$ cat src/rtl/spi_pkg.sv
// Shared SPI types: mode encoding, CPOL/CPHA helpers and the responder state enum.

package spi_pkg;

  typedef struct packed {
    logic cpol;
    logic cpha;
  } spi_mode_t;

  typedef enum logic {
    S_IDLE,
    S_ACTIVE
  } slave_state_t;

  function automatic logic cpol(input logic [1:0] mode);
    spi_mode_t m;
    m = spi_mode_t'(mode);
    return m.cpol;
  endfunction

  function automatic logic cpha(input logic [1:0] mode);
    spi_mode_t m;
    m = spi_mode_t'(mode);
    return m.cpha;
  endfunction

endpackage

$ cat src/rtl/spi_sync.sv
// Two-flop synchronizer for one asynchronous input, with a selectable reset value.

module spi_sync #(
  parameter logic RST_VAL = 1'b0
) (
  input  logic clk,
  input  logic rst_n,
  input  logic d,
  output logic q
);

  logic meta;

  always_ff @(posedge clk or negedge rst_n) begin
    if (!rst_n) begin
      meta <= RST_VAL;
      q    <= RST_VAL;
    end else begin
      meta <= d;
      q    <= meta;
    end
  end

endmodule

$ cat src/rtl/spi_slave.sv
// SPI responder oversampling sclk/ss_n/mosi in the clk domain, MSB-first, buffered tx.
// Optional status outputs (tx_underrun, rx_overrun, rx_ack input) under `SPI_SLAVE_STATUS_EN.

module spi_slave
  import spi_pkg::*;
#(
  parameter logic [1:0] SPI_MODE   = 2'd0,
  parameter int         DATA_WIDTH = 8
) (
  input  logic                  clk,
  input  logic                  rst_n,
  input  logic                  sclk,
  input  logic                  ss_n,
  input  logic                  mosi,
  output logic                  miso,
  output logic                  miso_oe,
  input  logic [DATA_WIDTH-1:0] tx_data,
  input  logic                  tx_valid,
  output logic                  tx_ready,
  output logic [DATA_WIDTH-1:0] rx_data,
`ifdef SPI_SLAVE_STATUS_EN
  input  logic                  rx_ack,
  output logic                  tx_underrun,
  output logic                  rx_overrun,
`endif
  output logic                  rx_valid
);

  localparam logic CPOL_L = cpol(SPI_MODE);
  localparam logic CPHA_L = cpha(SPI_MODE);
  localparam int   CNT_W  = (DATA_WIDTH > 2) ? $clog2(DATA_WIDTH) : 1;

  // Handshake: tx word moves into the buffer on a clk where tx_valid && tx_ready;
  // rx_valid is a single-clk pulse with no back-pressure, rx_data holds until the next word.

  logic sclk_s, ss_n_s, mosi_s, sclk_d;

  spi_sync #(.RST_VAL(CPOL_L)) u_sync_sclk (.clk(clk), .rst_n(rst_n), .d(sclk), .q(sclk_s));
  spi_sync #(.RST_VAL(1'b1))   u_sync_ss_n (.clk(clk), .rst_n(rst_n), .d(ss_n), .q(ss_n_s));
  spi_sync #(.RST_VAL(1'b0))   u_sync_mosi (.clk(clk), .rst_n(rst_n), .d(mosi), .q(mosi_s));

  always_ff @(posedge clk or negedge rst_n) begin
    if (!rst_n) sclk_d <= CPOL_L;
    else        sclk_d <= sclk_s;
  end

  logic sclk_rise, sclk_fall, lead_edge, trail_edge, sample_edge, shift_edge;

  assign sclk_rise   = sclk_s & ~sclk_d;
  assign sclk_fall   = ~sclk_s & sclk_d;
  assign lead_edge   = CPOL_L ? sclk_fall : sclk_rise;
  assign trail_edge  = CPOL_L ? sclk_rise : sclk_fall;
  assign sample_edge = CPHA_L ? trail_edge : lead_edge;
  assign shift_edge  = CPHA_L ? lead_edge : trail_edge;

  slave_state_t           state;
  logic [CNT_W-1:0]       bit_cnt;
  logic [DATA_WIDTH-1:0]  tx_sr;
  logic [DATA_WIDTH-2:0]  rx_sr;
  logic [DATA_WIDTH-1:0]  tx_buf;
  logic                   tx_full;

  logic                  last_bit, rx_done, word_start, tx_accept;
  logic [DATA_WIDTH-1:0] load_word, rx_word;

  assign last_bit   = (bit_cnt == CNT_W'(DATA_WIDTH - 1));
  assign rx_done    = (state == S_ACTIVE) && !ss_n_s && sample_edge && last_bit;
  assign word_start = ((state == S_IDLE) && !ss_n_s) || rx_done;
  assign tx_accept  = tx_valid && !tx_full;
  assign load_word  = tx_full ? tx_buf : '0;
  assign rx_word    = {rx_sr, mosi_s};

  assign tx_ready = ~tx_full;
  assign miso_oe  = (state == S_ACTIVE);

  always_ff @(posedge clk or negedge rst_n) begin
    if (!rst_n) begin
      state    <= S_IDLE;
      bit_cnt  <= '0;
      tx_sr    <= '0;
      rx_sr    <= '0;
      tx_buf   <= '0;
      tx_full  <= 1'b0;
      miso     <= 1'b0;
      rx_data  <= '0;
      rx_valid <= 1'b0;
    end else begin
      rx_valid <= 1'b0;

      // A word accepted alongside a word start lands after the transfer.
      if (tx_accept) begin
        tx_buf  <= tx_data;
        tx_full <= 1'b1;
      end else if (word_start) begin
        tx_full <= 1'b0;
      end

      case (state)
        S_IDLE: begin
          miso    <= 1'b0;
          bit_cnt <= '0;
          if (!ss_n_s) begin
            state <= S_ACTIVE;
            if (CPHA_L) begin
              tx_sr <= load_word;
            end else begin
              miso  <= load_word[DATA_WIDTH-1];
              tx_sr <= {load_word[DATA_WIDTH-2:0], 1'b0};
            end
          end
        end
        S_ACTIVE: begin
          if (ss_n_s) begin
            state   <= S_IDLE;
            bit_cnt <= '0;
            miso    <= 1'b0;
            tx_sr   <= '0;
            rx_sr   <= '0;
          end else begin
            if (shift_edge) begin
              miso  <= tx_sr[DATA_WIDTH-1];
              tx_sr <= {tx_sr[DATA_WIDTH-2:0], 1'b0};
            end
            if (sample_edge) begin
              rx_sr <= rx_word[DATA_WIDTH-2:0];
              if (last_bit) begin
                bit_cnt  <= '0;
                rx_data  <= rx_word;
                rx_valid <= 1'b1;
                // Next word's MSB goes out on the following shift edge.
                tx_sr    <= load_word;
              end else begin
                bit_cnt <= bit_cnt + CNT_W'(1);
              end
            end
          end
        end
        default: state <= S_IDLE;
      endcase
    end
  end

`ifdef SPI_SLAVE_STATUS_EN
  logic rx_pending;

  always_ff @(posedge clk or negedge rst_n) begin
    if (!rst_n) begin
      tx_underrun <= 1'b0;
      rx_overrun  <= 1'b0;
      rx_pending  <= 1'b0;
    end else begin
      tx_underrun <= word_start && !tx_full;
      rx_overrun  <= rx_done && rx_pending && !rx_ack;
      rx_pending  <= rx_done || (rx_pending && !rx_ack);
    end
  end
`endif

endmodule
$ cat config.mk
export PLATFORM = ihp-sg13g2
export DESIGN_NAME = spi_slave
export DESIGN_NICKNAME = d
export VERILOG_FILES = /design/src/rtl/spi_pkg.sv /design/src/rtl/spi_sync.sv /design/src/rtl/spi_slave.sv
export SDC_FILE = /design/constraint.sdc
export NUM_CORES = 1
export LEC_CHECK = 0
export ABC_AREA = 1
export BUFFER_PORTS_ARGS = -buffer_cell sg13g2_buf_2
export CORE_UTILIZATION = 63
export CTS_BUF_LIST = sg13g2_buf_8
export CTS_CLUSTER_SIZE = 5
export DETAILED_ROUTE_END_ITERATION = 12
export PLACE_DENSITY_LB_ADDON = 0.1
export SLEW_MARGIN = 20
export SYNTH_ARGS = -nofsm -noshare
export SYNTH_HDL_FRONTEND = slang
export SYNTH_SLANG_ARGS = --single-unit
$ cat constraint.sdc
create_clock -name clk -period 2.5 [get_ports clk]
set_input_delay 0.5 -clock clk [delete_from_list [all_inputs] [get_ports clk]]
set_output_delay 0.5 -clock clk [all_outputs]
set_load 0.02 [all_outputs]
==> metrics, run 1 <==
first-pass GRT wire length=9914 um; final hold violation count=0; Synth Cell Area=0.003689 mm^2; Worst Path Max Fanout=8; CP Cell Sequence=nand2_1 -> inv_1 -> nand3_1 -> buf_1 -> mux2_1; CP max stage cell=nand3_1; Final Max Slew Viols=0; Die Span X=111.5 um; cell taking the most area after synthesis=dfrbpq_1; num rows=19; clock power share=between 20% and 30%; via count=1,570; worst reg2reg path endpoint=rx_data[0]; syn_area_per_cell=~17 um^2; predominant post-synthesis flop cell=dfrbpq_1; combinational power share=9.5%; # IOs=26; overflow left after global routing=0; Taps Inserted=0; Die Y=111.5 um; switching share of total power=between 10% and 20%; synthesized instance count=between 200 and 250; Worst Hold Class=flip-flop to flip-flop; Hold Path Cell Cnt=0; Final HPWL DP=roughly 4700 um; largest net degree at the start of global routing=9; routed wl Metal4=~200 um; Metal3 wire length=2665 um; worst hold endpoint=u_sync_ss_n.q; pins over their fanout limit=0; post-DR vias/cell=5.947; hold_buf cts=0; most instantiated library cell after synthesis=nand2_1; RSZ-0062 raised after global routing=no; MaxCap Viol Count=0; htree depth=3; Syn Nets=between 200 and 250; sequential area share after synthesis=59.76%; clock buffer depth=2; Hold Startpoint=u_sync_ss_n.meta; top cells by area, synth=dfrbpq_1 60%, nand2_1 9.6%, o21ai_1 4.7%; YS warnings=1; post-CTS setup buffer count=0; worst setup path start=miso_oe; Critical Path End Type=flip-flop; most instantiated cells after synthesis=49 x nand2_1, 45 x dfrbpq_1, 26 x inv_1; post-layout min period=between 1 and 1.5 ns; CP arrival=around 1.4 ns; Worst Tran Pin Value=between 0.2 and 0.3 ns; Reg clk slew, reported paths=roughly 0.030 ns; required time worst endpoint=2.55 ns; FMAX=~0.77 GHz; CTS Buf Count=9; # port buffers=25; Setup TNS=0 ns; Nets=roughly 280; Initial Util=67.72%; core region area=approximately 0.0054 mm^2; Final ANT Viol Nets=0; vias in the first global route=1,599; Clock Latency Late Sink=0.17 ns; wl on Metal2=3117 um; Yosys reg bits=between 40 and 50; initial drt markers=148; area of the die=0.01244 mm^2; Cell Int Power=0.001412 W; skew final=roughly 0.0045 ns; CTS tree=done; r2r startpoint=miso_oe; area share of the largest cell type after synthesis=59.76%; Sink Count=45; Max transition margin=88.16%; WL/cell=between 20 and 25 um; R2R depth=5; layout cell share with drive strength beyond 1=15.53%; hold slack=between 0.15 and 0.2 ns; Top delay family on crit path=simple AND/OR/NAND/NOR gates; ANT cells=0; GPL Wtd Cong=roughly 0.53; CP peak stage delay=0.29 ns; crit path kind=flip-flop to flip-flop; Static Leakage=104.8 nW; Residual DRC=0; initial antenna violation count=0; pwr/cell area=approximately 410 mW/mm^2; CTS root buf=buf_8; Fill cells=235; WP buf/inv=2; Peak VDD IR=between 3 and 4 mV; Synth cell types=22; FF-to-FF setup slack=approximately 1.2 ns; status=finished clean; top sig layer=Metal4; Setup violations, final=0; GRT Total Usage=under 10%; Post-CTS Resized=0; CP Launch Type=flip-flop; Total Wirelength=5985 um; Net Switching=0.0003019 W; synthesis-to-layout area growth=12.74%; Final period util=51.98%; Seq pwr share=between 60% and 70%; TritonRoute pass-1 iters=4
-- through the flow --
stage | util [%] | std cells | total power (W) | area, um^2 | worst slack [ns]
final | 76.35 | 264 | 0.001714 | 4159 | 1.200
after global routing | 76.35 | 264 | 0.001780 | 4159 | 1.094
after CTS | 76.35 | 264 | 0.001720 | 4159 | 1.189
after detailed placement | 72.15 | 252 | 0.001280 | 3930 | 1.211
after global placement | 72.15 | 252 | 0.001268 | 3930 | 1.285
after floorplan | - | 221 | 0.001221 | 3689 | 1.510
-- sequential cells by signal, summed over array words and instances (netlist names) --
signal / cells
rx_data: 8
tx_buf: 8
tx_sr: 8
rx_sr: 7
bit_cnt: 3
miso: 1
miso_oe: 1
rx_valid: 1
sclk_d: 1
tx_full: 1
u_sync_mosi.meta: 1
u_sync_mosi.q: 1
u_sync_sclk.meta: 1
u_sync_sclk.q: 1
u_sync_ss_n.meta: 1
u_sync_ss_n.q: 1
-- placed cells by master (no fill, tap or decap), types with 7 or more instances in the layout --
| cell | instances |
|---|---|
| a21oi_1 | 14 |
| buf_1 | 12 |
| buf_2 | 25 |
| buf_8 | 9 |
| dfrbpq_1 | 45 |
| inv_1 | 29 |
| mux2_1 | 7 |
| nand2_1 | 49 |
| nand3_1 | 10 |
| nor2_1 | 20 |
| nor2b_1 | 8 |
| o21ai_1 | 19 |
-- cells by family after synthesis --
group,Yosys count,share of synthesized area [%]
AO/OA/AOI/OAI,35,8.804
flip-flops,45,59.76
AND/OR/NAND/NOR,101,21.89
multiplexers,7,3.443
buffers and inverters,33,6.099
-- cell type report --
cell class | instances | area [um^2] | share of cell area [%]
clock inverters | 3 | 16.33 | 0.3927
repair buffers | 37 | 313.9 | 7.548
multi-input cells | 143 | 1259 | 30.28
inverters | 27 | 152.4 | 3.665
clock buffers | 9 | 212.3 | 5.105
flip-flops and latches | 45 | 2205 | 53.01
-- metal layers --
layer	track usage, %	vias to the layer above
Metal1	-	828
Metal5	0	-
Metal2	18.84	703
Metal3	11.35	39
Metal4	0.03868	0
-- power groups by stage --
stage | combinational [W] | sequential [W] | clock [W]
final | 0.000162 | 0.00111 | 0.000441
after global routing | 0.000187 | 0.00112 | 0.000475
after CTS | 0.000162 | 0.00111 | 0.000447
after detailed placement | 0.000160 | 0.00112 | 0
after global placement | 0.000154 | 0.00111 | 0
after floorplan | 0.000116 | 0.00111 | 0
-- worst max-delay path by stage --
| stage | to | depth (start not counted) |
|---|---|---|
| floorplan | tx_sr[1] | 7 |
| global placement | rx_data[0] | 5 |
| detailed placement | rx_data[0] | 5 |
| CTS | rx_data[0] | 5 |
| global route | rx_data[0] | 5 |
| finish | rx_data[0] | 5 |
No activity file was read; power rests on OpenSTA's default activity.
==> run 2, diff against run 1 <==
--- a/config.mk
+++ b/config.mk
@@ -5,9 +5,9 @@
 export SDC_FILE = /design/constraint.sdc
 export NUM_CORES = 1
 export LEC_CHECK = 0
-export ABC_AREA = 1
+export ABC_AREA = 0
 export BUFFER_PORTS_ARGS = -buffer_cell sg13g2_buf_2
-export CORE_UTILIZATION = 63
+export CORE_UTILIZATION = 52
 export CTS_BUF_LIST = sg13g2_buf_8
 export CTS_CLUSTER_SIZE = 5
 export DETAILED_ROUTE_END_ITERATION = 12
==> constraint.sdc (replaced) <==
create_clock -name clk -period 1.1 [get_ports clk]
set_input_delay 0.22 -clock clk [delete_from_list [all_inputs] [get_ports clk]]
set_output_delay 0.22 -clock clk [all_outputs]
set_load 0.02 [all_outputs]
==> run 2 against run 1 <==
Compared with the run above: combinational power grew 110%; die area grew 10%; final area shrank 2.5%; critical path depth shrank 1; first-iteration DRC count shrank 48%; clock power grew 130%; flip-flop and latch count is the same; utilization shrank 14 points; global-route usage shrank 1.3 points; highest routed layer is now Metal5; register-to-register slack lost 1.1 ns; sequential share of layout area grew 1.4 points.
==> metrics, run 2 <==
status=finished clean (unchanged); clock power share=26.1% (was 25.7%); # port buffers=25 (unchanged); Final ANT Viol Nets=0 (unchanged); clock buffer depth=2 (unchanged); initial drt markers=77 (was 148); Metal3 wire length=2663 um (was 2665 um); Die Y=117.2 um (was 111.5 um); initial antenna violation count=0 (unchanged); worst reg2reg path endpoint=tx_sr[7] (was rx_data[0]); htree depth=3 (unchanged); area of the die=0.01374 mm^2 (was 0.01244 mm^2); num rows=21 (was 19); mux cell area share after synthesis=9.294% (was 3.443%); Net Switching=0.0006522 W (was 0.0003019 W); overflow left after global routing=0 (unchanged); # IOs=26 (unchanged); Syn Nets=176 (was 235); largest net degree at the start of global routing=9 (unchanged); predominant post-synthesis flop cell=dfrbpq_1 (unchanged); CTS tree=done (unchanged); r2r startpoint=u_sync_sclk.q (was miso_oe); Reg clk slew, reported paths=0.03 ns (about the same); CP Launch Type=flip-flop (unchanged); required time worst endpoint=1.12 ns (was 2.55 ns); Yosys reg bits=45 (unchanged); Worst Hold Class=input pin to flip-flop (was flip-flop to flip-flop); most common cell after layout, fill and taps aside=dfrbpq_1 (was nand2_1); Hold Startpoint=mosi (was u_sync_ss_n.meta); pins over their fanout limit=0 (unchanged); Synth Cell Area=0.003514 mm^2 (was 0.003689 mm^2); Inst Count DP=201 (was 252); total power draw=0.003866 W (was 0.001714 W); compound-gate portion of the synthesized area=13.46% (was 8.804%); Final Max Slew Viols=0 (unchanged); vias in the first global route=1,548 (was 1,599); largest family of logic cells by synthesized area=compound AO/OA/AOI/OAI gates (was simple AND/OR/NAND/NOR gates); GRT Total Usage=5.985% (was 7.323%); GPL Wtd Cong=0.5013 (was 0.5256); worst hold endpoint=u_sync_mosi.meta (was u_sync_ss_n.q); cell taking the most area after synthesis=dfrbpq_1 (unchanged); R2R depth=4 (was 5); area share of the largest cell type after synthesis=62.73% (was 59.76%); RSZ-0062 raised after global routing=yes (was no); xor/xnor cell area share of the yosys netlist=1.239% (was 0%); Setup violations, final=0 (unchanged); core region area=0.006477 mm^2 (was 0.005447 mm^2); FMAX=0.9634 GHz (was 0.7695 GHz); first-pass GRT wire length=9086 um (was 9914 um); Cell Int Power=0.003214 W (was 0.001412 W); via count=1,381 (was 1,570); synthesis-to-layout area growth=15.38% (was 12.74%); synthesized instance count=162 (was 221); wl on Metal2=2668 um (was 3117 um); Seq pwr share=64.9% (was 64.8%); post-CTS setup buffer count=0 (unchanged); Synth cell types=23 (was 22); final hold violation count=0 (unchanged); skew final=0.005244 ns (was 0.004457 ns); Nets=226 (was 277); TritonRoute pass-1 iters=4 (unchanged); most instantiated library cell after synthesis=dfrbpq_1 (was nand2_1); final core occ=62.61% (was 76.35%); Setup TNS=0 ns (unchanged); most frequent cells in the layout=45 x dfrbpq_1, 27 x buf_2, 18 x mux2_1, 18 x buf_1, 14 x inv_1 (was 49 x nand2_1, 45 x dfrbpq_1, 29 x inv_1, 25 x buf_2, 20 x nor2_1); sequential area share after synthesis=62.73% (was 59.76%); Sink Count=45 (unchanged); post-layout min period=1.038 ns (was 1.300 ns); Worst Tran Pin Value=0.3231 ns (was 0.2968 ns); ANT cells=0 (unchanged); hold slack=0.1388 ns (was 0.1925 ns); Taps Inserted=0 (unchanged); Final period util=94.37% (was 51.98%); CP arrival=1.05 ns (was 1.35 ns); switching share of total power=16.87% (was 17.62%); Static Leakage=176.3 nW (was 104.8 nW); Residual DRC=0 (unchanged); Critical Path End Type=flip-flop (unchanged); Clock Latency Late Sink=0.17 ns (about the same); CTS Buf Count=9 (unchanged); Total Wirelength=5483 um (was 5985 um); routed wl Metal4=147 um (was 202 um); simple-gate share of the synthesized area=9.087% (was 21.89%); Finished Layout Cells=213 (was 264); most instantiated cells after synthesis=45 x dfrbpq_1, 18 x mux2_1, 13 x a22oi_1 (was 49 x nand2_1, 45 x dfrbpq_1, 26 x inv_1); biggest regs=rx_data x8, tx_buf x8, tx_sr x8 (unchanged); Max transition margin=87.11% (was 88.16%); MaxCap Viol Count=0 (unchanged); Final HPWL DP=4024 um (was 4669 um); combinational power share=9.0% (was 9.5%); pwr/cell area=953.4 mW/mm^2 (was 412.0 mW/mm^2); Initial Util=54.26% (was 67.72%); Worst Path Max Fanout=8 (unchanged); post-DR vias/cell=6.484 (was 5.947); FF-to-FF setup slack=0.06 ns (was 1.20 ns); Peak VDD IR=6.900 mV (was 3.146 mV); WL/cell=25.74 um (was 22.67 um); YS warnings=1 (unchanged); syn_area_per_cell=21.69 um^2 (was 16.69 um^2); Die Span X=117.2 um (was 111.5 um); Hold Path Cell Cnt=1 (was 0); CTS root buf=buf_8 (unchanged); layout cell share with drive strength beyond 1=19.25% (was 15.53%); top cells by area, synth=dfrbpq_1 63%, mux2_1 9.3%, a22oi_1 4.0% (was dfrbpq_1 60%, nand2_1 9.6%, o21ai_1 4.7%); crit path kind=flip-flop to flip-flop (unchanged)
[run 2: cell count changes in the layout (fill, tap and decap cells not counted), moves of 10 or more]
cell / change
nand2_1: -45
inv_1: -15
nor2_1: -14
a22oi_1: +12
mux2_1: +11
o21ai_1: -10
[run 2: repair_timing]
action                                  in CTS  in global routing
gates resized for setup                      0                  1
endpoints found under the setup margin       0                 21
hold buffers                                 0                  0
[run 2: critical path, cell delays in order, from the launching register on]
cell and delay [ns]:
dfrbpq_1 0.19, nor2b_2 0.11, buf_1 0.13, a21oi_1 0.24
a221oi_1 0.22
[run 2: layout make-up]
class / instances / area (um^2)
clock buffers: 9 / 212.3
flip-flops and latches: 45 / 2205
multi-input cells: 99 / 1163
repair buffers: 46 / 399.2
inverters: 11 / 59.88
fillers: 315 / 2422
clock inverters: 3 / 16.33
[run 2: per-stage QoR]
stage | cell area (um^2) | worst slack, ns
CTS | 4046 | 0.04835
floorplan | 3514 | 0.09671
global route | 4055 | -0.06337
finish | 4055 | 0.06198
global placement | 3818 | 0.07812
detailed placement | 3818 | 0.05362
[run 2: kinds of logic after synthesis]
family                    Yosys count
DFF                                45
muxes                              18
buffers and inverters              18
xor gates and xnor gates            3
AOI/OAI and AO/OA                  43
and+or+nand+nor                    35
[run 2: worst max-delay path by stage]
stage                             start          to  slack, ns  depth (start not counted)
after floorplan           u_sync_sclk.q  rx_data[0]        0.1                          6
after global placement          miso_oe    tx_sr[4]       0.08                          4
after detailed placement  u_sync_sclk.q    tx_sr[7]       0.05                          4
after CTS                 u_sync_sclk.q    rx_sr[1]       0.05                          5
after global routing      u_sync_sclk.q    tx_sr[7]      -0.06                          4
final                     u_sync_sclk.q    tx_sr[7]       0.06                          4
[run 2: power by group through the flow]
stage               sequential [W]  combinational [W]  clock (W)
floorplan                  0.00250           0.000236          0
global placement           0.00252           0.000334          0
detailed placement         0.00253           0.000340          0
CTS                        0.00251           0.000344    0.00103
global route               0.00252           0.000378    0.00110
finish                     0.00251           0.000347    0.00101
[run 2: layer usage]
metal	up-vias	share of wire [%]	track usage (%)
Metal3	30	49	10.57
Metal1	711	-	-
Metal2	638	49	13.63
Metal4	2	2.7	0.1043
Metal5	-	0.055	0
